The PDK used here is IHP SG13G2 with a modified .lib file: the timing, capacitance and power values were changed, while the .lef, .gds and wire RC files are unchanged. All results below are for the modified .lib, and differ from what the original PDK gives.

<file path="src/rtl/graphics_pkg.sv">
// Shared pixel beat format for the graphics primitive streams.
package graphics_pkg;

   localparam int unsigned X_WIDTH     = 12;
   localparam int unsigned Y_WIDTH     = 12;
   localparam int unsigned COLOR_WIDTH = 8;

   typedef struct packed {
      logic [X_WIDTH-1:0]     x;
      logic [Y_WIDTH-1:0]     y;
      logic [COLOR_WIDTH-1:0] color;
   } pixel_t;

   localparam int unsigned ST_DATA_WIDTH = $bits(pixel_t);

endpackage

</file>
<file path="src/rtl/graphics_pixel_writer.sv">
// Pixel stream sink: buffers beats in a small FIFO, clips to the visible area
// and issues one Avalon-MM word write per visible pixel into the frame buffer.
module graphics_pixel_writer
   import graphics_pkg::*;
#(
   parameter int unsigned H_RES         = 640,
   parameter int unsigned V_RES         = 480,
   parameter int unsigned FB_BASE       = 0,
   parameter int unsigned FB_ADDR_WIDTH = 19,
   parameter int unsigned FIFO_DEPTH    = 4
) (
   input  logic                     clk,
   input  logic                     reset,
   input  logic [ST_DATA_WIDTH-1:0] st_data,
   input  logic                     st_valid,
   output logic                     st_ready,
   output logic [FB_ADDR_WIDTH-1:0] mm_fb_address,
   output logic [COLOR_WIDTH-1:0]   mm_fb_writedata,
   output logic                     mm_fb_write,
   input  logic                     mm_fb_waitrequest,
   output logic                     idle
);

   localparam int unsigned PTR_W  = $clog2(FIFO_DEPTH);
   localparam int unsigned CNT_W  = $clog2(FIFO_DEPTH + 1);
   localparam int unsigned PROD_W = Y_WIDTH + 32;
   localparam int unsigned SUM_W  = PROD_W + 1;

   pixel_t             fifo_mem [FIFO_DEPTH];
   logic [PTR_W-1:0]   wr_ptr;
   logic [PTR_W-1:0]   rd_ptr;
   logic [CNT_W-1:0]   count;

   pixel_t             in_pix;
   pixel_t             head;
   logic               push;
   logic               pop;
   logic               or_free;
   logic               in_range;
   logic [PROD_W-1:0]  row_offset;
   logic [SUM_W-1:0]   lin_addr;

   assign in_pix = pixel_t'(st_data);

   // Handshake and pop decisions; ready comes only from registered occupancy.
   always_comb begin
      st_ready = (count != CNT_W'(FIFO_DEPTH));
      or_free  = !mm_fb_write || !mm_fb_waitrequest;
      push     = st_valid && st_ready;
      pop      = (count != '0) && or_free;
      idle     = (count == '0) && !mm_fb_write;
   end

   // Clip test and linear address of the FIFO head, full-width product first.
   always_comb begin
      head       = fifo_mem[rd_ptr];
      in_range   = (32'(head.x) < H_RES) && (32'(head.y) < V_RES);
      row_offset = PROD_W'(head.y) * PROD_W'(H_RES);
      lin_addr   = SUM_W'(FB_BASE) + SUM_W'(row_offset) + SUM_W'(head.x);
   end

   // FIFO storage; contents need no reset since the pointers define validity.
   always_ff @(posedge clk) begin
      if (push) begin
         fifo_mem[wr_ptr] <= in_pix;
      end
   end

   // FIFO pointers and occupancy; power-of-2 depth lets pointers wrap naturally.
   always_ff @(posedge clk or posedge reset) begin
      if (reset) begin
         wr_ptr <= '0;
         rd_ptr <= '0;
         count  <= '0;
      end else begin
         if (push) begin
            wr_ptr <= wr_ptr + PTR_W'(1);
         end
         if (pop) begin
            rd_ptr <= rd_ptr + PTR_W'(1);
         end
         unique case ({push, pop})
            2'b10:   count <= count + CNT_W'(1);
            2'b01:   count <= count - CNT_W'(1);
            default: count <= count;
         endcase
      end
   end

   // Output register: load visible pixels, drop clipped ones, hold while stalled.
   always_ff @(posedge clk or posedge reset) begin
      if (reset) begin
         mm_fb_write     <= 1'b0;
         mm_fb_address   <= '0;
         mm_fb_writedata <= '0;
      end else if (or_free) begin
         if (pop && in_range) begin
            mm_fb_write     <= 1'b1;
            mm_fb_address   <= FB_ADDR_WIDTH'(lin_addr);
            mm_fb_writedata <= head.color;
         end else begin
            mm_fb_write <= 1'b0;
         end
      end
   end

endmodule

</file>
<file path="config.mk">
export PLATFORM = ihp-sg13g2
export DESIGN_NAME = graphics_pixel_writer
export DESIGN_NICKNAME = d
export VERILOG_FILES = /design/src/rtl/graphics_pkg.sv /design/src/rtl/graphics_pixel_writer.sv
export SDC_FILE = /design/constraint.sdc
export NUM_CORES = 1
export LEC_CHECK = 0
export BUFFER_PORTS_ARGS = -buffer_cell sg13g2_buf_2
export CORE_MARGIN = 22
export CORE_UTILIZATION = 64
export DETAILED_ROUTE_END_ITERATION = 10
export LIB_FILES = /design/modified/sg13g2_stdcell_typ_1p20V_25C.lib
export PLACE_DENSITY = 0.9
export SLEW_MARGIN = 10
export SYNTH_ARGS = -nofsm -noshare
export SYNTH_HDL_FRONTEND = slang
export SYNTH_SLANG_ARGS = --single-unit
export TNS_END_PERCENT = 30
</file>
<file path="constraint.sdc">
create_clock -name clk -period 4.6 [get_ports clk]
set_clock_uncertainty 0.1 [all_clocks]
set_input_delay 0.46 -clock clk [delete_from_list [all_inputs] [get_ports clk]]
set_output_delay 0.46 -clock clk [all_outputs]
set_load 0.1 [all_outputs]
</file>
<file path="ihp-sg13g2_excerpts/config.mk">
# From ihp-sg13g2/config.mk (excerpt)
# A value set with ?= is a default, which the design's own settings replace.
export DONT_USE_CELLS += \
sg13g2_lgcp_1 \
sg13g2_sighold \
sg13g2_slgcp_1 \
sg13g2_dfrbp_2
export CORE_MARGIN ?= 17.5
export PLACE_DENSITY ?= 0.65
export MIN_ROUTING_LAYER    ?= Metal2
export MAX_ROUTING_LAYER    ?= Metal5
</file>
<file path="ihp-sg13g2_excerpts/tech.lef">
# From ihp-sg13g2/lef/sg13g2_tech.lef (excerpt)
LAYER Metal2
  TYPE ROUTING ;
  DIRECTION VERTICAL ;
  PITCH 0.48 ;
  WIDTH 0.20 ;
END Metal2
LAYER Metal3
  TYPE ROUTING ;
  DIRECTION HORIZONTAL ;
  PITCH 0.42 ;
  WIDTH 0.20 ;
END Metal3
LAYER Metal4
  TYPE ROUTING ;
  DIRECTION VERTICAL ;
  PITCH 0.48 ;
  WIDTH 0.20 ;
END Metal4
LAYER Metal5
  TYPE ROUTING ;
  DIRECTION HORIZONTAL ;
  PITCH 0.42 ;
  WIDTH 0.20 ;
END Metal5
# From ihp-sg13g2/lef/sg13g2_stdcell.lef (excerpt)
SITE CoreSite
  CLASS CORE ;
  SIZE 0.48 BY 3.78 ;
END CoreSite
</file>
<file path="ihp-sg13g2_excerpts/setRC.tcl">
# From ihp-sg13g2/setRC.tcl (excerpt)
# kohm/um and pF/um, for estimates until the routed wires are extracted.
set_layer_rc -layer Metal2 -resistance 2.53519E-03 -capacitance 1.69121E-04
set_layer_rc -layer Metal3 -resistance 1.54329E-03 -capacitance 1.82832E-04
set_layer_rc -layer Metal4 -resistance 6.31424E-04 -capacitance 1.66454E-04
set_layer_rc -layer Metal5 -resistance 6.84051E-04 -capacitance 8.57431E-05
set_wire_rc -signal -resistance 2.07259E-03 -capacitance 1.73072E-04
set_wire_rc -clock -resistance 2.48603E-03 -capacitance 1.44812E-04
</file>
<file path="ihp-sg13g2_excerpts/modified/cells.lib">
/* Modified .lib (not the original IHP SG13G2 values) */
/* Excerpt of the modified library that the flow read. Cells: for some kinds of gate, the type with
   the most total area after synthesis of the first run. Some cells of the worst setup path after
   layout of the first run are included. Some of that path's arcs have their delay table, with only
   the index points near the path's slews and loads. Of an arc's conditions, only those that set its
   delay on the path are kept. Further tables are examples, with their first few index points only.
   Everything else is left out. */
/* /design/modified/sg13g2_stdcell_typ_1p20V_25C.lib (modified) */
library (sg13g2_stdcell_typ_1p20V_25C) {
  delay_model : table_lookup;
  capacitive_load_unit (1,pf);
  leakage_power_unit : "1pW";
  time_unit : "1ns";
  voltage_unit : "1V";
  nom_voltage : 1.2;
  power_lut_template (POWER_7x7ds1) {
    variable_1 : input_transition_time;
    variable_2 : total_output_net_capacitance;
  }
  lu_table_template (TIMING_DELAY_7x7ds1) {
    variable_1 : input_net_transition;
    variable_2 : total_output_net_capacitance;
  }
  power_lut_template (passive_POWER_7x1ds1) {
    variable_1 : input_transition_time;
  }
  cell (sg13g2_a21oi_1) {
    area : 9.072;
    cell_leakage_power : 184.308;
    pin (Y) {
      direction : "output";
      function : "!((A1*A2)+B1)";
      max_capacitance : 0.3;
      timing () {
        related_pin : "A1";
        timing_sense : negative_unate;
        timing_type : combinational;
        cell_fall (TIMING_DELAY_7x7ds1) {
          index_1 ("0.0966, 0.174");
          index_2 ("0.001, 0.0234");
          values ( \
            "0.059024, 0.151607", \
            "0.074705, 0.183383" \
          );
        }
      }
    }
    pin (A1) {
      direction : "input";
      capacitance : 0.00358656;
    }
    pin (A2) {
      direction : "input";
      capacitance : 0.00362889;
    }
    pin (B1) {
      direction : "input";
      capacitance : 0.00342517;
    }
  }
  cell (sg13g2_and2_1) {
    area : 9.072;
    cell_leakage_power : 177.517;
    pin (X) {
      direction : "output";
      function : "(A*B)";
      max_capacitance : 0.3;
      timing () {
        related_pin : "A";
        timing_sense : positive_unate;
        timing_type : combinational;
        cell_rise (TIMING_DELAY_7x7ds1) {
          index_1 ("0.0186, 0.0966, 0.174");
          index_2 ("0.001, 0.0234, 0.039");
          values ( \
            "0.0609937, 0.124275, 0.164482", \
            "0.0906082, 0.154785, 0.194922", \
            "0.110042, 0.174979, 0.215324" \
          );
        }
      }
    }
    pin (A) {
      direction : "input";
      capacitance : 0.00294937;
    }
    pin (B) {
      direction : "input";
      capacitance : 0.0029419;
    }
  }
  cell (sg13g2_buf_1) {
    area : 7.2576;
    cell_leakage_power : 193.055;
    pin (X) {
      direction : "output";
      function : "A";
      max_capacitance : 0.3;
      timing () {
        related_pin : "A";
        timing_sense : positive_unate;
        timing_type : combinational;
        cell_rise (TIMING_DELAY_7x7ds1) {
          index_1 ("0.0966, 0.174, 0.3294");
          index_2 ("0.039, 0.0648, 0.108");
          values ( \
            "0.212163, 0.291159, 0.423526", \
            "0.235777, 0.314907, 0.447097", \
            "0.270805, 0.349577, 0.481612" \
          );
        }
      }
    }
    pin (A) {
      direction : "input";
      capacitance : 0.00228602;
    }
  }
  cell (sg13g2_dfrbpq_1) {
    area : 48.9888;
    cell_leakage_power : 765.774;
    pin (Q) {
      direction : "output";
      function : "IQ";
      max_capacitance : 0.3;
      timing () {
        related_pin : "CLK";
        timing_sense : non_unate;
        timing_type : rising_edge;
        cell_rise (TIMING_DELAY_7x7ds1) {
          index_1 ("0.0186, 0.0966");
          index_2 ("0.039, 0.0648, 0.108");
          values ( \
            "0.357577, 0.454602, 0.615983", \
            "0.409231, 0.505772, 0.66726" \
          );
        }
      }
    }
    pin (CLK) {
      direction : "input";
      capacitance : 0.00326822;
      internal_power () {
        rise_power (passive_POWER_7x1ds1) {
          index_1 ("0.0186, 0.0966, 0.174");
          values ( \
            "0.0086165, 0.00831519, 0.00833578" \
          );
        }
      }
    }
    pin (D) {
      direction : "input";
      capacitance : 0.00167515;
    }
    pin (RESET_B) {
      direction : "input";
      capacitance : 0.00600226;
    }
    ff (IQ,IQN) {
      clear : "RESET_B'";
      clocked_on : "CLK";
      next_state : "D";
    }
  }
  cell (sg13g2_inv_1) {
    area : 5.4432;
    cell_leakage_power : 143.647;
    pin (Y) {
      direction : "output";
      function : "!(A)";
      max_capacitance : 0.3;
      timing () {
        related_pin : "A";
        timing_sense : negative_unate;
        timing_type : combinational;
        cell_rise (TIMING_DELAY_7x7ds1) {
          index_1 ("0.0966, 0.174");
          index_2 ("0.001, 0.0234");
          values ( \
            "0.0529784, 0.169414", \
            "0.0657809, 0.21417" \
          );
        }
      }
    }
    pin (A) {
      direction : "input";
      capacitance : 0.00306817;
    }
  }
  cell (sg13g2_mux2_1) {
    area : 18.144;
    cell_leakage_power : 322.704;
    pin (X) {
      direction : "output";
      function : "(!S*A0)+(S*A1)";
      max_capacitance : 0.3;
      internal_power () {
        related_pin : "S";
        rise_power (POWER_7x7ds1) {
          index_1 ("0.0186, 0.0966, 0.174");
          index_2 ("0.001, 0.0234, 0.039");
          values ( \
            "0.00962138, 0.0100248, 0.010054", \
            "0.00952456, 0.00990753, 0.00996944", \
            "0.00949148, 0.00979941, 0.00986471" \
          );
        }
      }
    }
    pin (A0) {
      direction : "input";
      capacitance : 0.0030308;
    }
    pin (A1) {
      direction : "input";
      capacitance : 0.00314422;
    }
    pin (S) {
      direction : "input";
      capacitance : 0.00550484;
    }
  }
  cell (sg13g2_mux4_1) {
    area : 38.1024;
    pin (X) {
      direction : "output";
      function : "(A0*(!S0*!S1))+(A1*(S0*!S1))+(A2*(!S0*S1))+(A3*(S0*S1))";
      max_capacitance : 0.3;
      timing () {
        related_pin : "S0";
        timing_sense : negative_unate;
        timing_type : combinational;
        when : "(A2 * !A3 * S1)";
        cell_fall (TIMING_DELAY_7x7ds1) {
          index_1 ("0.3294, 0.6408");
          index_2 ("0.001, 0.0234");
          values ( \
            "0.308722, 0.392467", \
            "0.366464, 0.450487" \
          );
        }
      }
    }
    pin (A0) {
      direction : "input";
      capacitance : 0.00303282;
    }
    pin (A1) {
      direction : "input";
      capacitance : 0.00300812;
    }
    pin (A2) {
      direction : "input";
      capacitance : 0.00303134;
    }
    pin (A3) {
      direction : "input";
      capacitance : 0.00309866;
    }
    pin (S0) {
      direction : "input";
      capacitance : 0.00899117;
    }
    pin (S1) {
      direction : "input";
      capacitance : 0.00546967;
    }
  }
  cell (sg13g2_nand2_1) {
    area : 7.2576;
    cell_leakage_power : 115.369;
    pin (Y) {
      direction : "output";
      function : "!(A*B)";
      max_capacitance : 0.3;
    }
    pin (A) {
      direction : "input";
      capacitance : 0.00349198;
    }
    pin (B) {
      direction : "input";
      capacitance : 0.00360353;
    }
  }
  cell (sg13g2_nand3_1) {
    area : 9.072;
    pin (Y) {
      direction : "output";
      function : "!(A*B*C)";
      max_capacitance : 0.3;
      timing () {
        related_pin : "C";
        timing_sense : negative_unate;
        timing_type : combinational;
        cell_fall (TIMING_DELAY_7x7ds1) {
          index_1 ("0.0966, 0.174");
          index_2 ("0.001, 0.0234");
          values ( \
            "0.101958, 0.275228", \
            "0.122863, 0.307725" \
          );
        }
      }
    }
    pin (A) {
      direction : "input";
      capacitance : 0.00348452;
    }
    pin (B) {
      direction : "input";
      capacitance : 0.00364148;
    }
    pin (C) {
      direction : "input";
      capacitance : 0.0036048;
    }
  }
  cell (sg13g2_nor2_1) {
    area : 7.2576;
    cell_leakage_power : 218.089;
    pin (Y) {
      direction : "output";
      function : "!(A+B)";
      max_capacitance : 0.3;
      timing () {
        related_pin : "A";
        timing_sense : negative_unate;
        timing_type : combinational;
        cell_rise (TIMING_DELAY_7x7ds1) {
          index_1 ("0.0186, 0.0966");
          index_2 ("0.001, 0.0234, 0.039");
          values ( \
            "0.0419479, 0.172917, 0.262696", \
            "0.0656106, 0.20404, 0.294121" \
          );
        }
      }
    }
    pin (A) {
      direction : "input";
      capacitance : 0.00285824;
    }
    pin (B) {
      direction : "input";
      capacitance : 0.00274392;
    }
  }
  cell (sg13g2_o21ai_1) {
    area : 9.072;
    cell_leakage_power : 296.338;
    pin (Y) {
      direction : "output";
      function : "!((A1+A2)*B1)";
      max_capacitance : 0.3;
      timing () {
        related_pin : "A1";
        timing_sense : negative_unate;
        timing_type : combinational;
        cell_rise (TIMING_DELAY_7x7ds1) {
          index_1 ("0.174, 0.3294");
          index_2 ("0.001, 0.0234, 0.039");
          values ( \
            "0.132105, 0.329167, 0.454487", \
            "0.162609, 0.388044, 0.518626" \
          );
        }
      }
    }
    pin (A1) {
      direction : "input";
      capacitance : 0.00461902;
    }
    pin (A2) {
      direction : "input";
      capacitance : 0.00457662;
    }
    pin (B1) {
      direction : "input";
      capacitance : 0.00439719;
    }
  }
  cell (sg13g2_or2_1) {
    area : 9.072;
    cell_leakage_power : 240.131;
    pin (X) {
      direction : "output";
      function : "(A+B)";
      max_capacitance : 0.3;
      timing () {
        related_pin : "A";
        timing_sense : positive_unate;
        timing_type : combinational;
        cell_rise (TIMING_DELAY_7x7ds1) {
          index_1 ("0.0186, 0.0966");
          index_2 ("0.001, 0.0234, 0.039");
          values ( \
            "0.0501664, 0.108883, 0.147539", \
            "0.0832421, 0.142425, 0.181127" \
          );
        }
      }
    }
    pin (A) {
      direction : "input";
      capacitance : 0.00244406;
    }
    pin (B) {
      direction : "input";
      capacitance : 0.00227415;
    }
  }
  cell (sg13g2_tiehi) {
    area : 7.2576;
    cell_leakage_power : 100.454;
    pin (L_HI) {
      direction : "output";
      function : "1";
    }
  }
  cell (sg13g2_xnor2_1) {
    area : 14.5152;
    cell_leakage_power : 319.418;
    pin (Y) {
      direction : "output";
      function : "!(A^B)";
      max_capacitance : 0.3;
      timing () {
        related_pin : "A";
        timing_sense : non_unate;
        timing_type : combinational;
        cell_rise (TIMING_DELAY_7x7ds1) {
          index_1 ("0.0186, 0.0966, 0.174");
          index_2 ("0.001, 0.0234");
          values ( \
            "0.0462367, 0.158453", \
            "0.0696471, 0.185796", \
            "0.0841901, 0.209412" \
          );
        }
      }
      internal_power () {
        related_pin : "B";
        rise_power (POWER_7x7ds1) {
          index_1 ("0.0186, 0.0966, 0.174");
          index_2 ("0.001, 0.0234, 0.039");
          values ( \
            "0.00684101, 0.00681258, 0.00665737", \
            "0.00655102, 0.0066866, 0.00665366", \
            "0.00655582, 0.00669859, 0.0066513" \
          );
        }
      }
    }
    pin (A) {
      direction : "input";
      capacitance : 0.00719589;
    }
    pin (B) {
      direction : "input";
      capacitance : 0.00651304;
    }
  }
}
</file>
Results with the modified .lib:
==> Use of the excerpt's cells after synthesis of the first run <==
{ "synth_cell_usage": {"columns": ["cell_type", "count", "area_um2"], "rows": [
  ["dfrbpq_1", 163, 7985.2],
  ["mux2_1", 145, 2630.9],
  ["mux4_1", 32, 1219.3],
  ["xnor2_1", 25, 362.9],
  ["o21ai_1", 26, 235.9],
  ["buf_1", 31, 225.0],
  ["nand2_1", 28, 203.2],
  ["a21oi_1", 14, 127.0],
  ["nor2_1", 16, 116.1],
  ["nand3_1", 10, 90.7],
  ["and2_1", 7, 63.5],
  ["inv_1", 11, 59.9],
  ["or2_1", 3, 27.2],
  ["tiehi", 1, 7.3],
  ["types not in the excerpt (19)", 58, 747.4],
  ["all cells", 570, 14101.4]
]} }

==> Slew, load and delay along the final worst setup path of the first run <==
Extracted parasitics: loads include the wires, and delays are computed at the effective capacitance, not at the whole load.
{ "layout_path_start": {"kind": "register -> register", "launch_clk_at_ns": 0.4094} }
{ "layout_path_arcs": {"columns": ["cell_type", "arc", "edge_in_out", "input_wire_delay_ns", "input_transition_ns", "load_pF", "cell_delay_ns"], "rows": [
  ["dfrbpq_1", "CLK->Q", "rise->rise", 0.0000, 0.0319, 0.0509, 0.4107],
  ["buf_1", "A->X", "rise->rise", 0.0005, 0.2840, 0.0926, 0.4226],
  ["mux4_1", "S0->X", "rise->fall", 0.0011, 0.4176, 0.0227, 0.4061],
  ["buf_1", "A->X", "fall->fall", 0.0003, 0.1116, 0.0423, 0.2069],
  ["buf_1", "A->X", "fall->fall", 0.0011, 0.1499, 0.0359, 0.2031],
  ["inv_1", "A->Y", "fall->rise", 0.0002, 0.1289, 0.0088, 0.1032],
  ["nand3_1", "A->Y", "rise->fall", 0.0001, 0.0816, 0.0092, 0.1446],
  ["nand3_1", "C->Y", "fall->rise", 0.0001, 0.1352, 0.0128, 0.1427],
  ["a21oi_1", "A1->Y", "rise->fall", 0.0001, 0.1181, 0.0056, 0.0832],
  ["o21ai_1", "A2->Y", "fall->rise", 0.0000, 0.0574, 0.0267, 0.2980],
  ["nand3_1", "A->Y", "rise->fall", 0.0003, 0.3382, 0.0228, 0.3787],
  ["o21ai_1", "A1->Y", "fall->rise", 0.0004, 0.3171, 0.0047, 0.1967],
  ["nand3_1", "C->Y", "rise->fall", 0.0000, 0.1306, 0.0022, 0.1206]
]} }
{ "layout_capture": {"t_arrival_ns": 3.5306, "required_time_ns": 4.7352, "setup_slack_ns": 1.2046} }

Results with the modified .lib:
==> impl_metrics.json, run 1 <==
{
  "status": "finished with violations",
  "violations": "max-fanout violations",
  "drv_fanout": 1,
  "placed_area_um2": 15520,
  "end_kind": "flop",
  "n_antenna_cell": 0,
  "drc_errors": 0,
  "first_global_vias": 5533,
  "yosysMostFrequentCell": "dfrbpq_1",
  "cts_tree": "done",
  "fin_hold_ws_ps": 184.0,
  "nets": 853,
  "cts_buffer_depth": 3,
  "clock-root-buffer": "buf_8",
  "crit_path_top_delay_cell": "buf_1",
  "startpoint_type": "flop",
  "period_minus_slack_ps": 3395,
  "fin_crit_sh_pct": 73.81,
  "die_h_um": 192.4,
  "max_freq_mhz": 294.5,
  "start_util_pct": 64.49,
  "ant_nets": 0,
  "grt_pass1_wl_um": 39860,
  "max_slew_margin_pct": 67.11,
  "synth_area_um2": 14100,
  "num_vias": 5238,
  "hold_viol": 0,
  "overflow": 0,
  "synth_common_cells": "dfrbpq_1 (163), mux2_1 (145), mux4_1 (32)",
  "num_rows": 39,
  "gp_congestion": 0.5043,
  "synth.ff_latch_count": 163,
  "drv_slew": 0,
  "worstMarginPinSlew_ps": 824.7,
  "cts_made_buffers": 49,
  "ys_dominant_reg_cell": "dfrbpq_1",
  "synth_area_leader_cell": "dfrbpq_1",
  "syn_inst": 570,
  "fillerInstances": 744,
  "synthDominantCellAreaShare_pct": 56.63,
  "h-tree-depth": 5,
  "path_cells": "buf_1 -> mux4_1 -> buf_1 -> buf_1 -> inv_1 -> nand3_1 -> nand3_1 -> a21oi_1 -> o21ai_1 -> nand3_1 -> o21ai_1 -> nand3_1",
  "fp.dieArea_um2": 37030,
  "grt_setup_unrepaired": "false",
  "crit_arrival_ps": 3530,
  "worst-path-buf-inv": 4,
  "maxCapViolCount": 0,
  "path_class": "flop to flop",
  "dr.first_iter.drc_count": 280,
  "antenna_found_initial": 0,
  "finalSetupTns_ps": 0,
  "finalSetupViolCount": 0,
  "synth.area.top_cells": "dfrbpq_1 (57%), mux2_1 (19%), mux4_1 (8.6%), xnor2_1 (2.6%), o21ai_1 (1.7%)",
  "drive_above_1_share_pct": 14.18,
  "hold_class": "input pin to flop",
  "pin_count": 66,
  "dp_hpwl_um": 17780,
  "crit_path_frequent_cell": "nand3_1",
  "cts-hold-fix-buffers": 0,
  "wl_per_cell_um": 31.86,
  "area_growth_pct": 20.84,
  "ys_types": 33,
  "cts.sinks": 163,
  "fin_area_um2": 17040,
  "wl_um": 26060,
  "yosysSeqAreaShare_pct": 56.63,
  "nWellTaps": 0,
  "slowest_delay_ps": 420,
  "drtPass1Iterations": 5,
  "yosysWarningCount": 1,
  "die_w_um": 192.4,
  "post-cts-setup-buffer-count": 0,
  "worstSkewPairLatency_ps": 420,
  "cp_top_family": "buffers and inverters",
  "core_area_um2": 21870,
  "portBuffers": 65,
  "post_cts_resized": 0,
  "required_ps": 4740,
  "viasPerCell": 6.403,
  "crit_path_max_fanout": 8,
  "grt.total_usage_pct": 9.625,
  "synth_area_per_cell_um2": 24.74,
  "clkTransAtPathRegs_ps": 30,
  "grt_max_degree": 17
}
-- stage by stage --
step | worst slack, ps | utilization [%] | instances
2_1_floorplan | 2198 | - | 697
3_3_place_gp | 1369 | 70.98 | 766
3_5_place_dp | 1299 | 70.98 | 766
4_1_cts | 1249 | 77.94 | 818
5_1_grt | 938.6 | 77.94 | 818
6_report | 1205 | 77.94 | 818
-- sequential cells by signal, indices dropped and copies added (netlist names) --
name	cells
fifo_mem	128
mm_fb_address	19
mm_fb_writedata	8
count	3
rd_ptr	2
wr_ptr	2
mm_fb_write	1
-- cell families (layout without fill, tap and decap cells) --
kind of cell | Yosys count | in the layout | synth area share, %
multiplexers | 177 | 177 | 27.30
flip-flops | 163 | 163 | 56.63
AND/OR/NAND/NOR | 92 | 92 | 5.623
AO/OA/AOI/OAI | 53 | 53 | 3.743
buffers and inverters | 53 | 174 | 3.461
XOR/XNOR | 31 | 31 | 3.191
other | 1 | 128 | 0.05147
-- cell type report --
cell class              count  area, um^2  area share [%]
flip-flops and latches    163        7985           46.86
multi-input cells         353        5621           32.99
clock buffers              49        1504           8.827
tie cells                 128       929.0           5.451
repair buffers            111       925.3           5.430
inverters                  11       59.88          0.3514
clock inverters             3       16.33         0.09583
-- path summary, 6_finish.rpt --
kind,depth (start not counted),slack (ps),end,start
max,12,1200,mm_fb_address[17]$_DFFE_PP0P_,rd_ptr[0]$_DFFE_PP0P_
min,2,180,fifo_mem[0][6]$_DFFE_PP_,st_data[6]
max reg2reg,12,1200,mm_fb_address[17]$_DFFE_PP0P_,rd_ptr[0]$_DFFE_PP0P_
min reg2reg,2,290,mm_fb_address[16]$_DFFE_PP0P_,mm_fb_address[16]$_DFFE_PP0P_
max in group asynchronous,4,3220,mm_fb_write$_DFFE_PP0P_,reset
min in group asynchronous,2,450,mm_fb_writedata[1]$_DFFE_PP0P_,reset
-- per-layer routing --
layer	vias to the layer above	part of all wire (%)	wire length (um)	global-route usage [%]
Metal5	-	0.10	27	0
Metal4	4	5.1	1327	0.4899
Metal3	185	42	10830	14.24
Metal2	2462	53	13880	25.11
Metal1	2587	-	-	-
-- cell usage in the layout, fill, tap and decap left out, types with 16 or more instances in the layout --
cell	netlist	final
mux2_1	145	145
buf_16	2	16
buf_2	5	66
buf_1	31	45
nor2_1	16	16
o21ai_1	26	26
nand2_1	28	28
dfrbpq_1	163	163
tiehi	1	128
xnor2_1	25	25
mux4_1	32	32
buf_8	1	33
Power of run 1 is not shown: default switching activity piles up to over one toggle a cycle in this logic, so the estimate is an artifact.
==> run 2: changes to the inputs <==
CORE_UTILIZATION = 53   (was 64)
PLACE_DENSITY = 0.79   (was 0.9)
clock period = 2.7 ns   (was 4.6 ns; I/O delays follow)
Results with the modified .lib:
==> run 2 against run 1 <==
The run still ends with max-fanout violations unresolved. Die area up 16%. Hold slack worse by 170 ps. Flip-flop and latch count unchanged.
==> impl_metrics.json, run 2 (synthesized netlist as in run 1, its figures left out) <==
{
  "area_growth_pct": 26.00,
  "clkTransAtPathRegs_ps": 30,
  "end_kind": "flop",
  "die_w_um": 207.1,
  "antenna_found_initial": 0,
  "violations": "max-fanout violations",
  "overflow": 0,
  "fin_crit_sh_pct": 93.50,
  "crit_arrival_ps": 2650,
  "finalSetupViolCount": 0,
  "clock-root-buffer": "buf_8",
  "cts_tree": "done",
  "h-tree-depth": 5,
  "worstSkewPairLatency_ps": 420,
  "wl_um": 25010,
  "fp.dieArea_um2": 42900,
  "drtPass1Iterations": 5,
  "startpoint_type": "flop",
  "n_antenna_cell": 0,
  "portBuffers": 65,
  "maxCapViolCount": 0,
  "wl_per_cell_um": 28.71,
  "dr.first_iter.drc_count": 237,
  "max_freq_mhz": 396.1,
  "dp_hpwl_um": 18510,
  "core_area_um2": 25830,
  "gp_congestion": 0.5138,
  "fin_area_um2": 17770,
  "status": "finished with violations",
  "drive_above_1_share_pct": 15.04,
  "path_class": "flop to flop",
  "first_global_vias": 5565,
  "grt_pass1_wl_um": 38930,
  "crit_path_max_fanout": 8,
  "hold_class": "input pin to flop",
  "drv_slew": 0,
  "max_slew_margin_pct": 72.99,
  "mostFrequentLayoutCell": "dfrbpq_1",
  "nWellTaps": 0,
  "hold_viol": 0,
  "placed_area_um2": 15690,
  "layout_common_cells": "dfrbpq_1 (162), mux2_1 (145), tiehi (128)",
  "num_rows": 42,
  "drc_errors": 0,
  "largest_register": "fifo_mem",
  "drv_fanout": 1,
  "grt_max_degree": 17,
  "period_minus_slack_ps": 2525,
  "worstMarginPinSlew_ps": 677.3,
  "cts.sinks": 163,
  "cts_made_buffers": 49,
  "largest_register_ffs": 128,
  "start_util_pct": 54.59,
  "viasPerCell": 5.972,
  "die_h_um": 207.1,
  "required_ps": 2830,
  "largestRegisters": "fifo_mem: 128 flops, mm_fb_address: 19 flops, mm_fb_writedata: 8 flops",
  "r2r_slack_ps": 180,
  "cts_buffer_depth": 3,
  "ant_nets": 0,
  "grt.total_usage_pct": 7.990,
  "num_vias": 5202,
  "nets": 906,
  "pin_count": 66
}
[run 2: changes by cell type in the layout (fill, tap and decap cells not counted), sizes merged]
cell / delta
dlygate4sd3: +31
buf: +22
[run 2: layer usage]
| layer | vias up | share of wire [%] | global-route usage (%) | routed length [um] |
|---|---|---|---|---|
| Metal1 | 2697 | - | - | - |
| Metal2 | 2385 | 54 | 20.60 | 13580 |
| Metal3 | 120 | 43 | 12.18 | 10760 |
| Metal4 | 0 | 2.7 | 0.1353 | 671 |
| Metal5 | - | 0 | 0 | 0 |
[run 2: worst paths after layout]
kind	start	endpoint	depth (start not counted)
worst max-delay path	rd_ptr[0]$_DFFE_PP0P_	mm_fb_address[14]$_DFFE_PP0P_	12
worst min-delay path	st_data[17]	fifo_mem[3][17]$_DFFE_PP_	2
worst max register to register	rd_ptr[0]$_DFFE_PP0P_	mm_fb_address[14]$_DFFE_PP0P_	12
worst min register to register	mm_fb_address[18]$_DFFE_PP0P_	mm_fb_address[18]$_DFFE_PP0P_	2
max in group asynchronous	reset	mm_fb_writedata[4]$_DFFE_PP0P_	4
min in group asynchronous	reset	mm_fb_address[6]$_DFFE_PP0P_	2
[run 2: per-stage QoR]
| step | TNS (ps) | util (%) | worst slack, ps | hold slack, ps | std cells |
|---|---|---|---|---|---|
| floorplan | 0 | - | 298.0 | 270.3 | 697 |
| global placement | 0 | 60.72 | 164.9 | 276.3 | 781 |
| detailed placement | 0 | 60.72 | 71.41 | 283.8 | 781 |
| CTS | 0 | 68.44 | 64.61 | 1.186 | 862 |
| global route | -9.627 | 68.78 | -9.627 | 1.695 | 871 |
| finish | 0 | 68.78 | 175.4 | 16.81 | 871 |
[run 2: critical path, cell delays in order (launching register included)]
cell	delay (ps)
dfrbpq_1	250
buf_2	210
mux4_1	360
buf_2	150
xnor2_1	100
xnor2_1	140
nand2_1	90
nand3_1	200
o21ai_1	200
buf_1	180
nand2_1	130
xnor2_1	110
o21ai_1	120
[run 2: area by class of cell]
class                   instances  area [um^2]
flip-flops and latches        163         7987
clock inverters                 3        16.33
inverters                      11        59.88
clock buffers                  49         1504
tie cells                     128        929.0
multi-input cells             353         5621
fillers                      1101         8065
repair buffers                164         1651
[run 2: what timing repair did]
| item | in CTS | in global routing |
|---|---|---|
| setup buffers | 0 | 7 |
| gates resized for setup | 0 | 2 |
| setup endpoints to repair | 0 | 15 |
| hold buffers | 29 | 2 |
| hold endpoints to repair | 103 | 4 |
Power of run 2 is left out for the same reason.
==> run 3: changes to the inputs <==
ABC_AREA = 1   (was default)
CORE_UTILIZATION = 55   (was 53)
CTS_BUF_LIST = sg13g2_buf_4 sg13g2_buf_8   (was default)
PLACE_DENSITY = 0.82   (was 0.79)
Results with the modified .lib:
==> run 3 against run 2 <==
The run still ends with max-fanout violations unresolved. Area after synthesis grew 4.8%. Via count grew 23%. Highest routed layer unchanged. Die area grew 0.75%. Critical endpoint is now mm_fb_address[18]$_DFFE_PP0P_. Sequential share of layout area grew 0.67 points. Non-clock buffer count shrank 14. Critical path depth grew 4. Fmax is essentially flat. Utilization shrank 3.0 points. Global-route usage grew 0.26 points. Routed wire length grew 2.6%. First-iteration DRC count grew 34%. Clock-buffer cell count is the same.
==> impl_metrics.json, run 3 <==
{
  "worst_slack_ps": 174.2,
  "drc_errors": 0,
  "fin_area_um2": 17510,
  "startpoint_type": "flop",
  "synth_area_per_cell_um2": 16.31,
  "top_usage_layer": "Metal2",
  "yosysWarningCount": 1,
  "muxShareOfSynthArea_pct": 1.842,
  "slowest_delay_ps": 320,
  "cts_made_buffers": 49,
  "drtPass1Iterations": 5,
  "r2r_slack_ps": 170,
  "largest_register": "fifo_mem",
  "synth.ff_latch_count": 163,
  "cts-hold-fix-buffers": 0,
  "cts_buffer_depth": 3,
  "ant_nets": 0,
  "finalSetupViolCount": 0,
  "wl_um": 25660,
  "maxCapViolCount": 0,
  "cts_tree": "done",
  "mostFrequentLayoutCell": "nor2_1",
  "crit_path_frequent_cell": "nor2b_2",
  "yosys.area_share.simple_pct": 14.92,
  "grt_max_degree": 17,
  "hold_class": "input pin to flop",
  "first_global_vias": 6781,
  "synth_area_leader_cell": "dfrbpq_1",
  "pin_count": 66,
  "drv_fanout": 1,
  "largest_register_ffs": 128,
  "synth_compound_area_share_pct": 17.07,
  "num_rows": 43,
  "hold_viol": 0,
  "wl_metal3_um": 10540,
  "dp_hpwl_um": 19670,
  "post-place-ws_ps": -5.480,
  "synth_area_um2": 14770,
  "rr_worst_depth": 16,
  "path_class": "flop to flop",
  "area_growth_pct": 18.53,
  "cp_top_family": "buffers and inverters",
  "die_h_um": 207.9,
  "drv_slew": 0,
  "n_antenna_cell": 0,
  "worstSkewPairLatency_ps": 340,
  "crit_path_top_delay_cell": "dfrbpq_2",
  "cts.sinks": 163,
  "overflow": 0,
  "worstReg2RegEnd": "mm_fb_address[18]$_DFFE_PP0P_",
  "grt.total_usage_pct": 8.251,
  "fin_hold_ws_ps": 42.59,
  "hold_start": "st_data[17]",
  "max_slew_margin_pct": 79.94,
  "antenna_found_initial": 0,
  "synthXorXnorAreaFrac_pct": 4.422,
  "metal4_length_um": 891,
  "worstMarginPinSlew_ps": 502.9,
  "layout_common_cells": "nor2_1 (181), a21oi_1 (178), dfrbpq_1 (161)",
  "crit_path_max_fanout": 8,
  "gp_congestion": 0.4867,
  "crit_arrival_ps": 2600,
  "grt_pass1_wl_um": 41760,
  "wl_per_cell_um": 21.71,
  "start_util_pct": 55.53,
  "post-cts-setup-buffer-count": 0,
  "h-tree-depth": 5,
  "synth_comb_area_leader": "compound AO/OA/AOI/OAI gates",
  "largestRegisters": "fifo_mem: 128 flops, mm_fb_address: 19 flops, mm_fb_writedata: 8 flops",
  "viasPerCell": 5.405,
  "status": "finished with violations",
  "placed_area_um2": 16330,
  "num_vias": 6389,
  "yosysSeqAreaShare_pct": 54.05,
  "hold_end": "fifo_mem[2][17]$_DFFE_PP_",
  "syn_inst": 906,
  "max_freq_mhz": 395.9,
  "synth.area.top_cells": "dfrbpq_1 (54%), a21oi_1 (11%), nor2_1 (8.9%), inv_1 (3.3%), xnor2_1 (2.9%)",
  "final_util_pct": 65.82,
  "path_depth": 16,
  "required_ps": 2780,
  "die_w_um": 207.9,
  "dr.first_iter.drc_count": 317,
  "core_area_um2": 26600,
  "worst-path-buf-inv": 4,
  "period_minus_slack_ps": 2526,
  "grtUsagemetal3_pct": 12.29,
  "synth_common_cells": "nor2_1 (181), a21oi_1 (178), dfrbpq_1 (163)",
  "wl_metal2_um": 14230,
  "fin_crit_sh_pct": 93.55,
  "r2r_start": "rd_ptr[0]$_DFFE_PP0P_",
  "ys_dominant_reg_cell": "dfrbpq_1",
  "grtUsagemetal2_pct": 21.45,
  "fp.dieArea_um2": 43220,
  "ys_types": 31,
  "portBuffers": 65,
  "end_kind": "flop",
  "nets": 1217,
  "drive_above_1_share_pct": 14.64,
  "clock-root-buffer": "buf_8",
  "path_cells": "inv_8 -> buf_2 -> buf_1 -> buf_1 -> nand2_1 -> a21oi_1 -> xor2_1 -> xor2_1 -> nor2b_2 -> nor2b_2 -> nor2b_1 -> nor2b_2 -> xnor2_1 -> nand2_2 -> xnor2_1 -> a21oi_2",
  "grtUsagemetal4_pct": 0.3540,
  "clkTransAtPathRegs_ps": 30,
  "violations": "max-fanout violations",
  "grt_setup_unrepaired": "false",
  "synthDominantCellAreaShare_pct": 54.05,
  "whs_path_depth": 3,
  "yosysMostFrequentCell": "nor2_1",
  "nWellTaps": 0,
  "fillerInstances": 1336
}
run 3: logic make-up (layout without fill, tap and decap cells):
kind of cell,count (synthesis),after routing
flops,163,163
mux,15,15
compound gates,259,259
simple gates,278,278
other cells,1,128
xor+xnor,45,45
buf+inv,145,294
run 3: repair_timing:
action | in CTS | in global routing
cloned | 0 | 0
gates resized for setup | 1 | 4
setup endpoints to repair | 1 | 27
run 3: cell type report:
| cell class | instances | area, um^2 | area share [%] |
|---|---|---|---|
| clock buffers | 49 | 1156 | 6.600 |
| clock inverters | 3 | 16.33 | 0.09325 |
| inverters | 92 | 528.0 | 3.015 |
| multi-input cells | 597 | 5652 | 32.28 |
| flip-flops and latches | 163 | 7989 | 45.62 |
| tie cells | 128 | 929.0 | 5.305 |
| repair buffers | 150 | 1241 | 7.087 |
run 3: metal layers:
metal	up-vias	part of all wire [%]
Metal4	0	3.5
Metal5	-	0
Metal3	113	41
Metal1	3489	-
Metal2	2787	55
run 3: worst min-delay path: cells and delay by family:
| family | cells | cell delay, ps |
|---|---|---|
| compound gates | 1 | 30 |
| buf+inv | 1 | 70 |
| simple gates | 1 | 60 |
run 3: how the worst max path moves through the flow:
stage | startpoint | endpoint
floorplan | rd_ptr[0]$_DFFE_PP0P_ | mm_fb_address[18]$_DFFE_PP0P_
global placement | rd_ptr[0]$_DFFE_PP0P_ | mm_fb_address[18]$_DFFE_PP0P_
detailed placement | rd_ptr[0]$_DFFE_PP0P_ | mm_fb_address[18]$_DFFE_PP0P_
CTS | rd_ptr[0]$_DFFE_PP0P_ | mm_fb_address[18]$_DFFE_PP0P_
global route | rd_ptr[0]$_DFFE_PP0P_ | mm_fb_address[18]$_DFFE_PP0P_
finish | rd_ptr[0]$_DFFE_PP0P_ | mm_fb_address[18]$_DFFE_PP0P_
run 3: stage by stage:
stage | setup TNS, ps | instances
floorplan | 0 | 1033
global placement | 0 | 1130
detailed placement | -5.480 | 1130
CTS | 0 | 1182
global route | 0 | 1182
finish | 0 | 1182
Power of run 3 is left out for the same reason.
